==> src/rtl/neat_gene_pkg.sv <==
// Shared gene field layout, kind/mode codes and beat-sequencer state type
// for the NEAT add-node mutation stream.
package neat_gene_pkg;

  localparam int GENOME_LSB = 56;
  localparam int KIND_LSB   = 48;
  localparam int SRC_LSB    = 40;
  localparam int DST_LSB    = 32;
  localparam int WEIGHT_LSB = 16;

  localparam logic [7:0]  KIND_NODE      = 8'h01;
  localparam logic [7:0]  KIND_CONN      = 8'h02;
  localparam logic [1:0]  STATE_PASS     = 2'b00;
  localparam logic [1:0]  STATE_MUTATE   = 2'b10;
  localparam logic [15:0] WEIGHT_ONE_DEF = 16'h0100;

  typedef enum logic [2:0] {
    ST_IDLE,
    ST_BEAT0,
    ST_BEAT1,
    ST_BEAT2,
    ST_BEAT3
  } beat_state_t;

  function automatic logic [7:0] gene_kind(input logic [63:0] gene);
    return gene[KIND_LSB +: 8];
  endfunction

endpackage

==> src/rtl/lane_add_node_stream_if.sv <==
// Valid/ready gene stream bundle: upstream gene_in side and downstream gene_out side.
interface lane_add_node_stream_if #(
  parameter int GENE_SZ = 64
);
  logic               in_valid;
  logic               in_ready;
  logic [GENE_SZ-1:0] gene_in;
  logic               out_valid;
  logic               out_ready;
  logic [GENE_SZ-1:0] gene_out;
  logic               out_last;

  modport master (
    output in_valid, gene_in, out_ready,
    input  in_ready, out_valid, gene_out, out_last
  );

  modport slave (
    input  in_valid, gene_in, out_ready,
    output in_ready, out_valid, gene_out, out_last
  );
endinterface

==> src/rtl/add_node_gene_gen.sv <==
// Splits one connection gene into the four genes of an add-node mutation:
// disabled original, new node, in-connection (weight 1.0), out-connection.
module add_node_gene_gen
  import neat_gene_pkg::*;
#(
  parameter logic [15:0] WEIGHT_ONE = WEIGHT_ONE_DEF
) (
  input  logic [63:0] gene,
  input  logic [7:0]  new_id,
  output logic [63:0] beat0,
  output logic [63:0] beat1,
  output logic [63:0] beat2,
  output logic [63:0] beat3
);
  logic [7:0]  genome_id;
  logic [7:0]  src;
  logic [7:0]  dst;
  logic [15:0] weight;

  assign genome_id = gene[GENOME_LSB +: 8];
  assign src       = gene[SRC_LSB +: 8];
  assign dst       = gene[DST_LSB +: 8];
  assign weight    = gene[WEIGHT_LSB +: 16];

  assign beat0 = {gene[63:1], 1'b0};
  assign beat1 = {genome_id, KIND_NODE, new_id, 8'h00, 16'h0000, 15'b0, 1'b1};
  assign beat2 = {genome_id, KIND_CONN, src, new_id, WEIGHT_ONE, 15'b0, 1'b1};
  assign beat3 = {genome_id, KIND_CONN, new_id, dst, weight, 15'b0, 1'b1};
endmodule

==> src/rtl/lane_add_node_stream.sv <==
// Per-lane streaming add-node mutation: beat sequencer, per-genome node-ID
// allocator, and per-genome statistics (max hidden node, mutation count).
module lane_add_node_stream
  import neat_gene_pkg::*;
#(
  parameter int                   GENE_SZ    = 64,
  parameter int                   ATTR_SZ    = 8,
  parameter int                   WEIGHT_SZ  = 16,
  parameter logic [WEIGHT_SZ-1:0] WEIGHT_ONE = 16'h0100
) (
  input  logic               clk,
  input  logic               rst,
  input  logic [1:0]         state,
  input  logic               genome_start,
  input  logic [ATTR_SZ-1:0] node_id_base,
  input  logic [ATTR_SZ-1:0] node_add_prob,
  input  logic [ATTR_SZ-1:0] random,
  lane_add_node_stream_if.slave strm,
  output logic [ATTR_SZ-1:0] hidden_node_max,
  output logic               id_exhausted,
  output logic [ATTR_SZ-1:0] mut_count
);
  beat_state_t        fsm_reg, fsm_next;
  logic [GENE_SZ-1:0] gene_out_reg, gene_out_next;
  logic               last_reg, last_next;
  logic [GENE_SZ-1:0] cap_gene_reg, cap_gene_next;
  logic [ATTR_SZ-1:0] cap_id_reg, cap_id_next;
  logic [ATTR_SZ-1:0] next_id_reg, next_id_next;
  logic               exh_reg, exh_next;
  logic [ATTR_SZ-1:0] mut_reg, mut_next;
  logic [ATTR_SZ-1:0] hmax_reg, hmax_next;

  logic               out_valid, in_ready, accept, fire, emit, mutate;
  logic [ATTR_SZ-1:0] alloc_id;
  logic               alloc_exh;
  logic [GENE_SZ-1:0] gen_gene;
  logic [ATTR_SZ-1:0] gen_id;
  logic [GENE_SZ-1:0] beat0, beat1, beat2, beat3;

  assign out_valid = (fsm_reg != ST_IDLE);
  assign in_ready  = !out_valid || (last_reg && strm.out_ready);
  assign accept    = strm.in_valid && in_ready;
  assign fire      = out_valid && strm.out_ready;
  assign emit      = accept && !state[0];

  // genome_start takes effect before a same-cycle accept sees the allocator
  assign alloc_id  = genome_start ? node_id_base : next_id_reg;
  assign alloc_exh = genome_start ? 1'b0 : exh_reg;

  assign mutate = accept && (state == STATE_MUTATE)
               && (gene_kind(strm.gene_in) == KIND_CONN) && strm.gene_in[0]
               && (random > node_add_prob) && !alloc_exh;

  // Generator sees the live gene on accept, the captured one while sequencing
  assign gen_gene = accept ? strm.gene_in : cap_gene_reg;
  assign gen_id   = accept ? alloc_id : cap_id_reg;

  add_node_gene_gen #(.WEIGHT_ONE(WEIGHT_ONE)) u_gen (
    .gene   (gen_gene),
    .new_id (gen_id),
    .beat0  (beat0),
    .beat1  (beat1),
    .beat2  (beat2),
    .beat3  (beat3)
  );

  always_comb begin
    fsm_next      = fsm_reg;
    gene_out_next = gene_out_reg;
    last_next     = last_reg;
    cap_gene_next = cap_gene_reg;
    cap_id_next   = cap_id_reg;
    next_id_next  = alloc_id;
    exh_next      = alloc_exh;
    mut_next      = genome_start ? '0 : mut_reg;
    hmax_next     = genome_start ? '0 : hmax_reg;

    if (mutate) begin
      cap_gene_next = strm.gene_in;
      cap_id_next   = alloc_id;
      if (alloc_id == '1) exh_next = 1'b1;
      else                next_id_next = alloc_id + ATTR_SZ'(1);
      if (mut_next != '1) mut_next = mut_next + ATTR_SZ'(1);
    end

    if (fire && (gene_kind(gene_out_reg) == KIND_NODE)
        && (gene_out_reg[SRC_LSB +: ATTR_SZ] > hmax_next))
      hmax_next = gene_out_reg[SRC_LSB +: ATTR_SZ];

    if (in_ready) begin
      if (emit) begin
        fsm_next      = ST_BEAT0;
        gene_out_next = mutate ? beat0 : strm.gene_in;
        last_next     = !mutate;
      end else begin
        fsm_next  = ST_IDLE;
        last_next = 1'b0;
      end
    end else if (fire) begin
      case (fsm_reg)
        ST_BEAT0: begin fsm_next = ST_BEAT1; gene_out_next = beat1; end
        ST_BEAT1: begin fsm_next = ST_BEAT2; gene_out_next = beat2; end
        ST_BEAT2: begin fsm_next = ST_BEAT3; gene_out_next = beat3; last_next = 1'b1; end
        default:  fsm_next = ST_IDLE;
      endcase
    end
  end

  always_ff @(posedge clk) begin
    if (rst) begin
      fsm_reg      <= ST_IDLE;
      gene_out_reg <= '0;
      last_reg     <= 1'b0;
      cap_gene_reg <= '0;
      cap_id_reg   <= '0;
      next_id_reg  <= '0;
      exh_reg      <= 1'b0;
      mut_reg      <= '0;
      hmax_reg     <= '0;
    end else begin
      fsm_reg      <= fsm_next;
      gene_out_reg <= gene_out_next;
      last_reg     <= last_next;
      cap_gene_reg <= cap_gene_next;
      cap_id_reg   <= cap_id_next;
      next_id_reg  <= next_id_next;
      exh_reg      <= exh_next;
      mut_reg      <= mut_next;
      hmax_reg     <= hmax_next;
    end
  end

  assign strm.in_ready  = in_ready;
  assign strm.out_valid = out_valid;
  assign strm.gene_out  = gene_out_reg;
  assign strm.out_last  = last_reg;
  assign hidden_node_max = hmax_reg;
  assign mut_count       = mut_reg;
  assign id_exhausted    = exh_reg;
endmodule

==> src/flat_wrapper.sv <==
// flat-port wrapper written by rule: the top's interface ports become plain ports
module lane_add_node_stream_flat import neat_gene_pkg::*;
#(
  parameter int                   GENE_SZ    = 64,
  parameter int                   ATTR_SZ    = 8,
  parameter int                   WEIGHT_SZ  = 16,
  parameter logic [WEIGHT_SZ-1:0] WEIGHT_ONE = 16'h0100
)
  (clk, rst, state, genome_start, node_id_base, node_add_prob, random, hidden_node_max, id_exhausted, mut_count, strm_in_valid, strm_gene_in, strm_out_ready, strm_in_ready, strm_out_valid, strm_gene_out, strm_out_last);
  lane_add_node_stream_if #(.GENE_SZ(GENE_SZ)) strm_i ();
  input  logic clk;
  input  logic rst;
  input  logic [1:0] state;
  input  logic genome_start;
  input  logic [ATTR_SZ-1:0] node_id_base;
  input  logic [ATTR_SZ-1:0] node_add_prob;
  input  logic [ATTR_SZ-1:0] random;
  output logic [ATTR_SZ-1:0] hidden_node_max;
  output logic id_exhausted;
  output logic [ATTR_SZ-1:0] mut_count;
  input wire logic [$bits(strm_i.in_valid)-1:0] strm_in_valid;
  input wire logic [$bits(strm_i.gene_in)-1:0] strm_gene_in;
  input wire logic [$bits(strm_i.out_ready)-1:0] strm_out_ready;
  output wire logic [$bits(strm_i.in_ready)-1:0] strm_in_ready;
  output wire logic [$bits(strm_i.out_valid)-1:0] strm_out_valid;
  output wire logic [$bits(strm_i.gene_out)-1:0] strm_gene_out;
  output wire logic [$bits(strm_i.out_last)-1:0] strm_out_last;
  assign strm_i.in_valid = strm_in_valid;
  assign strm_i.gene_in = strm_gene_in;
  assign strm_i.out_ready = strm_out_ready;
  assign strm_in_ready = strm_i.in_ready;
  assign strm_out_valid = strm_i.out_valid;
  assign strm_gene_out = strm_i.gene_out;
  assign strm_out_last = strm_i.out_last;
  lane_add_node_stream #(.GENE_SZ(GENE_SZ), .ATTR_SZ(ATTR_SZ), .WEIGHT_SZ(WEIGHT_SZ), .WEIGHT_ONE(WEIGHT_ONE)) u_core (.clk(clk), .rst(rst), .state(state), .genome_start(genome_start), .node_id_base(node_id_base), .node_add_prob(node_add_prob), .random(random), .strm(strm_i), .hidden_node_max(hidden_node_max), .id_exhausted(id_exhausted), .mut_count(mut_count));
endmodule
==> config.mk <==
export PLATFORM = ihp-sg13g2
export DESIGN_NAME = lane_add_node_stream_flat
export DESIGN_NICKNAME = d
export VERILOG_FILES = /design/src/rtl/neat_gene_pkg.sv /design/src/rtl/lane_add_node_stream_if.sv /design/src/rtl/add_node_gene_gen.sv /design/src/rtl/lane_add_node_stream.sv /design/src/flat_wrapper.sv
export SDC_FILE = /design/constraint.sdc
export NUM_CORES = 1
export LEC_CHECK = 0
export BUFFER_PORTS_ARGS = -buffer_cell sg13g2_buf_1
export CORE_MARGIN = 22
export CORE_UTILIZATION = 58
export DETAILED_ROUTE_END_ITERATION = 7
export GPL_TIMING_DRIVEN = 1
export MAX_ROUTING_LAYER = Metal4
export PLACE_DENSITY_LB_ADDON = 0.25
export SYNTH_ARGS = -nofsm -noshare
export SYNTH_HDL_FRONTEND = slang
export SYNTH_SLANG_ARGS = --single-unit
export TNS_END_PERCENT = 5
==> constraint.sdc <==
create_clock -name clk -period 2.2 [get_ports clk]
set_input_delay 0 -clock clk [delete_from_list [all_inputs] [get_ports clk]]
set_output_delay 0 -clock clk [all_outputs]
set_load 0.05 [all_outputs]
Word-level counts from Yosys, hierarchy flattened:

Index checks and enable logic that the tools add are counted.

* logic and storage cells: 70
* register bits after elaboration: 165
* bits of input ports: 95

* mux-type cells: 26
* reductions and logical operators: 22
* equality and inequality tests: 9
* $lt $le $gt $ge: 2
* $add $sub $neg: 2

Operator list (number)
* $mux W64: 5
* $pmux W64 S3: 1
* $mux W8: 9
* $add A8 B1 Y8 const B: 2
* $gt A8 B8 Y1: 2
* $logic_and A1 B1 Y1: 11
* $pmux W3 S3: 1
* $eq A8 B1 Y1 const B: 1
* $eq A8 B2 Y1 const B: 1
* $eq A8 B8 Y1 const B: 1
* $mux W1: 8
* $ne A8 B8 Y1 const B: 1
* $eq A3 B2 Y1 const B: 2
* $mux W3: 2
* $logic_not A1 Y1: 4
* $reduce_bool A2 Y1: 2
* $reduce_bool A4 Y1: 1
* $eq A3 B1 Y1 const B: 1
* $reduce_and A3 Y1: 1
* $reduce_bool A3 Y1: 1
* $eq A2 B2 Y1 const B: 1
* $ne A2 B2 Y1 const B: 1
* $reduce_and A2 Y1: 1
* $logic_or A1 B1 Y1: 1

Logic depth before layout (Yosys ltp):

Gate-level depths: netlist (run 1).

* word-level depth: 12
* mapped depth: 13
* gate-level depth less buffers: 7

Cells and area by module:

A second synthesis (run 1) with hierarchy kept.

* cell total of the unflattened synthesis: 1832
* area total of the unflattened synthesis: 22505.0 µm²

Modules (own cells, without submodules)
* lane_add_node_stream: cells each 1574, area an instance 20632.6 µm², times used 1
* add_node_gene_gen: cells each 258, area an instance 1872.5 µm², times used 1

Least setup slack after synthesis (run 1):

No wires, ideal clock.

* path kind: reg2reg
* start point: register u_core.last_reg (netlist: u_core.strm.out_last)
* end point: register u_core.next_id_reg[5]
* setup slack: 620 ps
* cell stages (with the launch flop): 12
* path buffers: 4
* library setup time: 138 ps
* clock period less this slack: 1580 ps
* data arrival time: 1442 ps
* cell sequence: dfrbpq_1 > and2_1 > buf_1 > o21ai_1 > buf_4 > nor3_2 > nand3_1 > a21oi_2 > buf_8 > buf_16 > nand3_1 > a221oi_1

* longest elaborated chain between the ends: 9

RTL lines
* start: declaration: RTL line lane_add_node_stream.sv:25 `logic last_reg, last_next;`
* start signal: assignment: RTL line lane_add_node_stream.sv:123 `last_reg <= last_next;`
* $logic_and A1 B1 Y1: RTL line lane_add_node_stream.sv:41 `assign in_ready = !out_valid || (last_reg && strm.out_ready);`
* $logic_or A1 B1 Y1: RTL line lane_add_node_stream.sv:41
* $logic_and A1 B1 Y1: RTL line lane_add_node_stream.sv:42 `assign accept = strm.in_valid && in_ready;`
* $logic_and A1 B1 Y1: RTL line lane_add_node_stream.sv:50 `assign mutate = accept && (state == STATE_MUTATE)`
* $logic_and A1 B1 Y1 (2 in a row): RTL line lane_add_node_stream.sv:51 `&& (gene_kind(strm.gene_in) == KIND_CONN) && strm.gene_in[0]`
* $logic_and A1 B1 Y1 (2 in a row): RTL line lane_add_node_stream.sv:52 `&& (random > node_add_prob) && !alloc_exh;`
* $mux W8: RTL line lane_add_node_stream.sv:78 `if (mutate) begin`
* end signal: assignment: RTL line lane_add_node_stream.sv:126 `next_id_reg <= next_id_next;`
* end: declaration: RTL line lane_add_node_stream.sv:28 `logic [ATTR_SZ-1:0] next_id_reg, next_id_next;`

Every way passes these cells.
A chain may end at the register's enable or synchronous reset.

Final worst setup path (run 1):

* start point: register u_core.fsm_reg[0]
* end point: register u_core.gene_out_reg[50] (netlist: u_core.strm.gene_out[50])

* longest elaborated chain between the ends: 12
* elaborated cells between the ends (all ways): 22

RTL lines
* start: declaration: RTL line lane_add_node_stream.sv:23 `beat_state_t fsm_reg, fsm_next;`
* start signal: assignment: RTL line lane_add_node_stream.sv:121 `fsm_reg <= fsm_next;`
* $reduce_bool A3 Y1: RTL line lane_add_node_stream.sv:40 `assign out_valid = (fsm_reg != ST_IDLE);`
* $logic_not A1 Y1: RTL line lane_add_node_stream.sv:41
* $logic_or A1 B1 Y1: RTL line lane_add_node_stream.sv:41
* $logic_and A1 B1 Y1: RTL line lane_add_node_stream.sv:42
* $logic_and A1 B1 Y1: RTL line lane_add_node_stream.sv:50
* $logic_and A1 B1 Y1 (2 in a row): RTL line lane_add_node_stream.sv:51
* $logic_and A1 B1 Y1 (2 in a row): RTL line lane_add_node_stream.sv:52
* $mux W64: RTL line lane_add_node_stream.sv:93 `gene_out_next = mutate ? beat0 : strm.gene_in;`
* $mux W64: RTL line lane_add_node_stream.sv:91 `if (emit) begin`
* $mux W64: RTL line lane_add_node_stream.sv:90 `if (in_ready) begin`
* end signal: assignment: RTL line lane_add_node_stream.sv:122 `gene_out_reg <= gene_out_next;`
* end: declaration: RTL line lane_add_node_stream.sv:24 `logic [GENE_SZ-1:0] gene_out_reg, gene_out_next;`

Parallel ways exist; a longest one is shown, timed or not. The select of a mux whose other input is x is not followed.

==> results of run 1 <==
[worst paths after layout]
| kind | startpoint | end | slack, ns | cells after the start |
|---|---|---|---|---|
| max | u_core.fsm_reg[0]$_SDFFE_PP0P_ | u_core.strm.gene_out[50]$_SDFFE_PP0P_ | 0.35 | 8 |
| min | node_id_base[3] | u_core.next_id_reg[2]$_SDFF_PP0_ | 0.02 | 5 |
| max reg2reg | u_core.fsm_reg[0]$_SDFFE_PP0P_ | u_core.strm.gene_out[50]$_SDFFE_PP0P_ | 0.35 | 8 |
| min reg2reg | u_core.cap_gene_reg[42]$_SDFFE_PP0P_ | u_core.cap_gene_reg[42]$_SDFFE_PP0P_ | 0.29 | 2 |
[final cells by class]
type / instances / area share [%]
clock inverter: 13 / 0.380
inverter: 20 / 0.594
sequential: 141 / 37.1
multi-input combinational: 632 / 31.7
clock buffer: 49 / 8.07
timing repair buffer: 337 / 16.7
tie: 141 / 5.49
[layer usage]
metal	vias to the layer above	part of all wire (%)
Metal1	3899	-
Metal2	3482	53
Metal3	333	39
Metal4	0	7.3
Metal5	-	0
[logic make-up (layout without fill, tap and decap cells)]
group	count (synthesis)	count (layout)
AO/OA/AOI/OAI	212	212
XOR/XNOR	13	13
multiplexers	13	13
AND/OR/NAND/NOR	394	394
flip-flops	141	141
other	1	141
buffers and inverters	96	419
[tightest hold or removal path: cells and delay by family]
family	cells	cell delay, ns
AO/OA/AOI/OAI	1	0.06
AND/OR/NAND/NOR	3	0.22
buffers and inverters	1	0.06
[layout by cell type, fill, tap and decap left out]
master	count
nand3_1	20
nand2_1	119
or4_1	1
a21o_1	8
buf_1	261
tiehi	141
and3_1	18
nor2b_1	13
a22oi_1	46
or3_1	3
dfrbpq_1	141
nor2_1	115
a221oi_1	25
nor3_2	3
nand2b_1	22
a21oi_1	80
mux2_1	13
buf_8	33
o21ai_1	52
xor2_1	4
and2_1	20
nor4_1	4
nand4_1	13
nand3b_1	4
buf_16	16
inv_1	32
buf_2	2
dlygate4sd3_1	74
xnor2_1	9
nor3_1	36
a21oi_2	1
inv_2	1
or2_1	3
[power by group]
part           switching [mW]  internal, mW
Combinational           0.909         0.426
Clock                   0.944          2.17
Sequential             0.0947          3.73
[repair_timing]
item / 4_1_cts / 5_1_grt
setup buffers: 0 / 0
hold endpoints to repair: 115 / 0
hold buffers: 74 / 0
==> summary.md, run 1 <==
| Metric | Value |
|---|---|
| CTS Buffer Depth | 3 |
| Routed WL | 34.6 mm |
| GPL Wtd Cong | around 0.72 |
| Most frequent cells after synthesis | dfrbpq_1 (141), nand2_1 (119), nor2_1 (115) |
| Placed cell area | 15900 sq um |
| Final Instance Area | between 15000 and 20000 sq um |
| CP endpoint kind | flop |
| Simple-gate share of the synthesized area | 24.2% |
| Final Power | a little over 8 mW |
| Placed Instances | 1197 |
| P per Cell Area | approximately 440 nW/um^2 |
| GR peak layer | Metal2 |
| Setup-failing EPs final | 0 |
| Worst Path Required | 2.45 ns |
| RSZ-0062 raised after global routing | no |
| Synth top area cells | dfrbpq_1 (51%), nand2_1 (6.3%), nor2_1 (6.1%) |
| Post-synth top area share | 50.6% |
| Area occupied by multi-input gates | just under 6000 sq um |
| IO Count | 179 |
| Share of cells above drive strength 1 | 4.20% |
| Row count | 40 |
| Metal2 wire length | 18.5 mm |
| PortBufs | 178 |
| GRT Resource Usage Total | 16.7% |
| Largest area contributor in the netlist | dfrbpq_1 |
| # DRC | 0 |
| CTS tree | done |
| Tcrit/Tclk final | 84.1% |
| Post-Layout Cell Count | between 1000 and 1500 |
| Syn avg cell area | 15.7 sq um |
| Fillers | between 900 and 1000 |
| Headroom to the max-slew limit | 80.8% |
| Synthesized flop and latch total | roughly 140 |
| Post-route setup slack | 0.349 ns |
| Peak supply drop | 0.0101 V |
| Clock latency on the worst-skew pair | ~0.37 ns |
| Clk sinks | 141 |
| Compound-Gate Fraction of Synth Area | between 10% and 20% |
| Most numerous cell in the Yosys netlist | dfrbpq_1 |
| Largest net degree at the start of global routing | 17 |
| Dpl hpwl | 24.5 mm |
| Leak pwr | 418 nW |
| Slew Viols, Final | 0 |
| Most frequently used flop master after synthesis | dfrbpq_1 |
| Via count of the first global-routing pass | a little under 8000 |
| Syn Inst Count | 870 |
| Max-fanout violation count | 1 |
| Synth cell types | 33 |
| Largest register FFs | between 60 and 70 |
| Crit-path cells | nor3_2 -> inv_1 -> nand2_1 -> nand3_1 -> buf_1 -> a22oi_1 -> dlygate4sd3_1 -> nor2_1 |
| WL per Instance | 26.0 um |
| XOR/XNOR Fraction of Synth Area | 1.38% |
| Failing checks | max-fanout violations |
| Post-CTS resize count | 0 |
| Endpoints failing hold | 0 |
| Floorplan core area | 23200 sq um |
| WL Metal4 | 2.51 mm |
| Final nets | 1417 |
| CP bufs+invs | 3 |
| Utilization after layout | 80.5% |
| DR vias/cell | 5.79 |
| Vias | 7714 |
| Initial Util | roughly 60% |
| Die X | 197 um |
| Antenna viol nets, final | 0 |
| Metal2 layer usage reported by global route | 32.1% |
| Metal3 Track Usage GR | 16.7% |
| Mux cell area share after synthesis | between 1.5 and 2% |
| N_diodes | 0 |
| Delay-heaviest family, CP | buffers and inverters |
| Reg area | between 6000 and 7000 sq um |
| CP max stage cell | dlygate4sd3_1 |
| Max frequency | 540 MHz |
| CTS Root Cell | buf_8 |
| First-pass GRT wire length | 53.9 mm |
| Hold WC Path Type | in -> reg |
| Critical path class | reg -> reg |
| Total grt overflow | 0 |
| Delay of the slowest cell on the worst path | 0.41 ns |
| Worst setup SP type | flop |
| MaxCap Viol Count | 0 |
| Tap cells | 0 |
| Worst slack, placed | 0.373 ns |
| Post-Route Skew | about 0.009 ns |
| Area delta synth->final | 36.5% |
| Largest family of logic cells by synthesized area | simple AND/OR/NAND/NOR gates |
| DIE AREA | 39000 sq um |
| Number of buffers created by CTS | 49 |
| Initial antenna violation count | 0 |
| Worst-path fanout max | 8 |
| Worst slew pin tran | 0.480 ns |
| H-tree depth | 5 |
| Crit path DAT | 2.10 ns |
| Hold Worst Slack | 0.0192 ns |
| Metal3 wire len | 13.6 mm |
| Drt first-iter violations | around 490 |
| Clock-pin slew on the worst setup and hold paths | 0.03 ns |
| Status | finished, violations left |
| First-pass iteration count of the detailed router | 5 |
| Yosys warns | 1 |
| Routing usage on Metal4 | 1.18% |
| Minimum clock period | roughly 1.9 ns |
| Die Y | 197 um |
| Post-Syn Area | between 10000 and 15000 sq um |
| Sequential cell area fraction in the yosys report | 50.6% |
| Setup TNS | 0 ns |
Note: power is estimated with default switching activity, not from simulation.
==> inputs of run 2 (changes only) <==
- CORE_UTILIZATION: 58 -> 49
- clock period: 2.2 -> 1.7 ns (I/O delays scaled with it)
==> run 2 against run 1 <==
Effect of this change:
- clock power up 29%
- die area up 14%
- largest power group unchanged
- critical endpoint is now u_core.id_exhausted$_SDFF_PP0_
- the flow still finishes with violations (max-fanout violations)
- critical path depth up 3
- cell area up 1.3%
- largest cell class unchanged
- sequential power up 30%
- non-clock buffer count up 16
- routed wire length down 3.7%
- count of clock-buffer cells in the layout unchanged
==> summary.md, run 2 (synthesized netlist as in run 1, its figures left out) <==
| Metric | Value |
|---|---|
| Status | finished, violations left |
| Failing checks | max-fanout violations |
| CP endpoint kind | flop |
| Endpoints failing hold | 0 |
| First-pass GRT wire length | 52.1 mm |
| Post-CTS setup buffers | 0 |
| Final Instance Area | 18900 sq um |
| Clk sinks | approximately 140 |
| Post-Route Skew | 0.00502 ns |
| WL per Instance | 24.7 um |
| Worst R2R End | u_core.cap_gene_reg[19]$_SDFFE_PP0P_ |
| Hold Worst Slack | 0.0255 ns |
| Critical path class | in -> reg |
| Clock-pin slew on the worst setup and hold paths | 0.03 ns |
| Routed WL | 33.3 mm |
| Drt first-iter violations | 406 |
| P per Cell Area | between 500 and 600 nW/um^2 |
| First-pass iteration count of the detailed router | 4 |
| Metal2 wire length | 18.2 mm |
| Row count | 43 |
| MaxCap Viol Count | 0 |
| DIE AREA | around 44000 sq um |
| Worst Path Required | 1.94 ns |
| Max-fanout violation count | 1 |
| Final Power | 10.8 mW |
| Crit path DAT | ~1.8 ns |
| Largest register FFs | 64 |
| Setup TNS | 0 ns |
| Number of buffers created by CTS | ~50 |
| CTS tree | done |
| Hold WC Path Type | in -> reg |
| Placed cell area | between 15000 and 20000 sq um |
| RSZ-0062 raised after global routing | no |
| WL Metal4 | 1.41 mm |
| Leak pwr | 633 nW |
| GRT Resource Usage Total | 13.9% |
| Final nets | 1433 |
| GPL Wtd Cong | just over 0.7 |
| Clock latency on the worst-skew pair | between 0.3 and 0.4 ns |
| Min-Delay Startpoint | node_id_base[6] |
| Min-Delay Endpoint | u_core.next_id_reg[5]$_SDFF_PP0_ |
| Minimum clock period | 1.54 ns |
| Most common cell after layout, fill and taps aside | buf_1 |
| H-tree depth | 5 |
| Peak supply drop | 0.00991 V |
| Area delta synth->final | 38.3% |
| Slew Viols, Final | 0 |
| Die Y | 211 um |
| Worst setup SP type | input pin |
| Commonest cells after routing, fill and taps aside | buf_1 (263), tiehi (141), dfrbpq_1 (140) |
| Metal3 wire len | 13.7 mm |
| Internal reg-to-reg setup slack | approximately 0.16 ns |
| Via count of the first global-routing pass | 7727 |
| Tcrit/Tclk final | 90.8% |
| # DRC | 0 |
| Initial antenna violation count | 0 |
| N_diodes | 0 |
| Vias | around 7600 |
| Worst-path fanout max | 8 |
| Largest net degree at the start of global routing | 17 |
| CTS Root Cell | buf_8 |
| Floorplan core area | 27100 sq um |
| Headroom to the max-slew limit | 80.2% |
| Setup-failing EPs final | 0 |
| Worst hold path depth | 5 |
| IO Count | ~180 |
| Utilization after layout | 69.8% |
| CTS Buffer Depth | 3 |
| Total grt overflow | 0 |
| DR vias/cell | 5.63 |
| Tap cells | 0 |
| Worst slew pin tran | 0.496 ns |
| Initial Util | 50.4% |
| Die X | about 210 um |
| Share of cells above drive strength 1 | 5.41% |
| Antenna viol nets, final | 0 |
| Dpl hpwl | 25.4 mm |
| R2R depth | 9 |
| Fillers | 1298 |
| Critical register-to-register path startpoint | u_core.fsm_reg[0]$_SDFFE_PP0P_ |
| PortBufs | 178 |
| Max frequency | roughly 650 MHz |
## run 2: cell count changes in the layout (fill, tap and decap cells not counted), sizes merged
cell	before	now
buf	312	330
dlygate4sd3	74	72
## run 2: worst max-delay path by stage
| stage | from | endpoint | slack, ns | depth (start not counted) |
|---|---|---|---|---|
| 2_1_floorplan | u_core.strm.out_last$_SDFFE_PP0P_ | u_core.next_id_reg[5]$_SDFF_PP0_ | 0.12 | 11 |
| 3_3_place_gp | genome_start | u_core.id_exhausted$_SDFF_PP0_ | 0.17 | 10 |
| 3_5_place_dp | genome_start | u_core.id_exhausted$_SDFF_PP0_ | 0.18 | 10 |
| 4_1_cts | u_core.strm.gene_out[41]$_SDFFE_PP0P_ | u_core.hidden_node_max[5]$_SDFF_PP0_ | 0.15 | 9 |
| 5_1_grt | u_core.fsm_reg[0]$_SDFFE_PP0P_ | u_core.cap_gene_reg[58]$_SDFFE_PP0P_ | 0.0009 | 9 |
| 6_report | genome_start | u_core.id_exhausted$_SDFF_PP0_ | 0.16 | 11 |
## run 2: per-layer routing
metal | vias up | track usage [%] | share of wire, %
Metal1 | 3934 | - | -
Metal2 | 3442 | 26.3 | 55
Metal3 | 213 | 14.9 | 41
Metal4 | 0 | 0.348 | 4.2
Metal5 | - | - | 0
## run 2: layout make-up
type | instances | area (sq um) | share of cell area, %
Sequential cell | 141 | 6910 | 36.6
Multi-Input combinational cell | 632 | 5900 | 31.2
Timing Repair Buffer | 353 | 3370 | 17.8
Clock buffer | 49 | 1500 | 7.97
Tie cell | 141 | 1020 | 5.42
Inverter | 20 | 111 | 0.586
Clock inverter | 13 | 70.8 | 0.375
## run 2: worst max-delay path: stages
cell	delay [ns]
dlygate4sd3_1	0.36
buf_1	0.12
buf_1	0.15
buf_1	0.16
inv_2	0.06
buf_1	0.16
a21o_1	0.17
nand3_1	0.17
nor2b_1	0.22
nand2_1	0.11
a21oi_1	0.09
## run 2: per-stage QoR
step / setup slack [ns] / std cells
after global routing: 0.000855 / 1349
after CTS: 0.147 / 1349
final: 0.156 / 1349
after global placement: 0.167 / 1215
after detailed placement: 0.175 / 1215
after floorplan: 0.120 / 1010
## run 2: power by group
part / switching [mW] / internal (mW) / total [mW]
registers: 0.132 / 4.82 / 4.96
logic: 1.17 / 0.622 / 1.79
clock network: 1.20 / 2.81 / 4.01
## run 2: repair_timing
action                                 4_1_cts  5_1_grt
gates resized for setup                      0        2
hold buffers                                72        0
setup endpoints to repair                    0        3
endpoints found under the hold margin      115        0
==> inputs of run 3 (changes only) <==
- GPL_TIMING_DRIVEN: 1 -> 0
- PLACE_DENSITY: not set -> 0.78
- PLACE_DENSITY_LB_ADDON: 0.25 -> not set
==> run 3 against run 2 <==
Effect of this change:
- the flow still finishes with violations (max-fanout violations)
- cell area up 2.3%
- final cell count up 2.1%
- count of clock-buffer cells in the layout unchanged
- clock power up 1%
- setup slack worse by 0.10 ns
- non-clock buffer count up 29
- largest cell class unchanged
- highest routed layer unchanged
==> summary.md, run 3 (synthesized netlist as in run 1, its figures left out) <==
| Metric | Value |
|---|---|
| Status | finished, violations left |
| Failing checks | max-fanout violations |
| RSZ-0062 raised after global routing | yes |
| Min-Delay Startpoint | genome_start |
| Final nets | ~1500 |
| Setup TNS | 0 ns |
| DR vias/cell | 5.81 |
| Largest register FFs | 64 |
| CTS tree | done |
| Commonest cells after routing, fill and taps aside | buf_1 (258), tiehi (141), dfrbpq_1 (140) |
| CP startpoint | genome_start |
| Worst slew pin tran | 0.269 ns |
| Critical register-to-register path startpoint | u_core.fsm_reg[0]$_SDFFE_PP0P_ |
| Hold WC Path Type | in -> reg |
| PortBufs | ~180 |
| Initial antenna violation count | 0 |
| Critical path class | in -> reg |
| Routed WL | 37.9 mm |
| Most common cell after layout, fill and taps aside | buf_1 |
| GPL Wtd Cong | ~0.70 |
| Worst setup SP type | input pin |
| Drt first-iter violations | 533 |
| WL per Instance | about 27 um |
| CTS Root Cell | buf_8 |
| Internal reg-to-reg setup slack | 0.07 ns |
| Worst Path Required | between 1.5 and 2 ns |
| GRT Resource Usage Total | 15.6% |
| Tcrit/Tclk final | 96.9% |
| Max-fanout violation count | 1 |
| H-tree depth | 5 |
| Worst hold path depth | 5 |
| Worst R2R End | u_core.cap_id_reg[3]$_SDFFE_PP0P_ |
| N_diodes | 0 |
| Initial Util | 50.4% |
| Clock latency on the worst-skew pair | approximately 0.37 ns |
| Dpl hpwl | 28.6 mm |
| IO Count | 179 |
| Floorplan core area | between 20000 and 30000 sq um |
| Die X | 211 um |
| Headroom to the max-slew limit | 89.3% |
| Total grt overflow | 0 |
| Leak pwr | ~620 nW |
| CTS Buffer Depth | 3 |
| Antenna viol nets, final | 0 |
| Post-Route Skew | 0.00890 ns |
| First-pass GRT wire length | 56.9 mm |
| # DRC | 0 |
| Final Power | 10.9 mW |
| DIE AREA | 44500 sq um |
| Clk sinks | between 100 and 150 |
| Endpoints failing hold | 0 |
| Worst slack, placed | -0.545 ns |
| Row count | 43 |
| Tap cells | 0 |
| Via count of the first global-routing pass | 7899 |
| Max frequency | 607 MHz |
| Setup-failing EPs final | 0 |
| Worst-path fanout max | 8 |
| Utilization after layout | 71.4% |
| Die Y | 211 um |
| Largest net degree at the start of global routing | 17 |
| Min-Delay Endpoint | u_core.cap_id_reg[0]$_SDFFE_PP0P_ |
| Number of buffers created by CTS | 49 |
| Crit path DAT | 1.88 ns |
| P per Cell Area | about 560 nW/um^2 |
| Slew Viols, Final | 0 |
| MaxCap Viol Count | 0 |
| Vias | 8011 |
| Minimum clock period | 1.65 ns |
| Area delta synth->final | 41.5% |
| Peak supply drop | 0.0143 V |
| Share of cells above drive strength 1 | under 10% |
| CP endpoint kind | flop |
| Clock-pin slew on the worst setup and hold paths | 0.03 ns |
| Post-route setup slack | 0.0534 ns |
| First-pass iteration count of the detailed router | 5 |
| R2R depth | 15 |
## run 3: critical path: stages
cell           delay [ns]
buf_2                0.08
dlygate4sd3_1        0.44
nand2b_1             0.14
nand4_1              0.18
nor3_2               0.22
nand3_1              0.16
a21oi_2              0.10
buf_8                0.10
buf_16               0.07
buf_8                0.08
buf_8                0.08
buf_8                0.08
nor2_1               0.05
nor3_2               0.10
## run 3: final cells by class
cell class              instances  area [sq um]
plain buffers                  73           713
flip-flops and latches        141          6910
repair buffers                309          3040
clock inverters                13          70.8
multi-input cells             632          5950
inverters                      20           111
clock buffers                  49          1500
fillers                      1275          7750
tie cells                     141          1020
## run 3: layer usage
metal / wire length, um / global-route usage (%) / part of all wire, %
Metal2: 19700 / 29.4 / 52
Metal3: 15900 / 16.8 / 42
Metal4: 2200 / 0.348 / 5.8
Metal5: 0 / - / 0
## run 3: worst max-delay path by stage
stage,endpoint,depth (start not counted)
2_1_floorplan,u_core.next_id_reg[5]$_SDFF_PP0_,11
3_3_place_gp,u_core.strm.gene_out[28]$_SDFFE_PP0P_,10
3_5_place_dp,u_core.cap_id_reg[3]$_SDFFE_PP0P_,15
4_1_cts,u_core.cap_gene_reg[56]$_SDFFE_PP0P_,14
5_1_grt,u_core.cap_id_reg[3]$_SDFFE_PP0P_,15
6_report,u_core.cap_id_reg[3]$_SDFFE_PP0P_,14
## run 3: report_power, final
part / total [mW] / internal, mW / switching, mW
logic: 1.90 / 0.633 / 1.27
clock network: 4.05 / 2.81 / 1.24
registers: 4.93 / 4.82 / 0.113
## run 3: through the flow
step	hold WS (ns)	cells	cell area (sq um)
floorplan	0.107	1010	14700
global placement	0.174	1185	15900
detailed placement	0.179	1241	16300
CTS	0.00579	1379	19200
global route	0.0273	1378	19300
finish	0.0341	1378	19300
## run 3: what timing repair did
action | CTS | global route
hold buffers | 74 | 0
hold endpoints to repair | 122 | 0
pin swaps | 3 | 9
setup endpoints to repair | 108 | 115
gates resized for setup | 21 | 30
setup buffers | 3 | 1
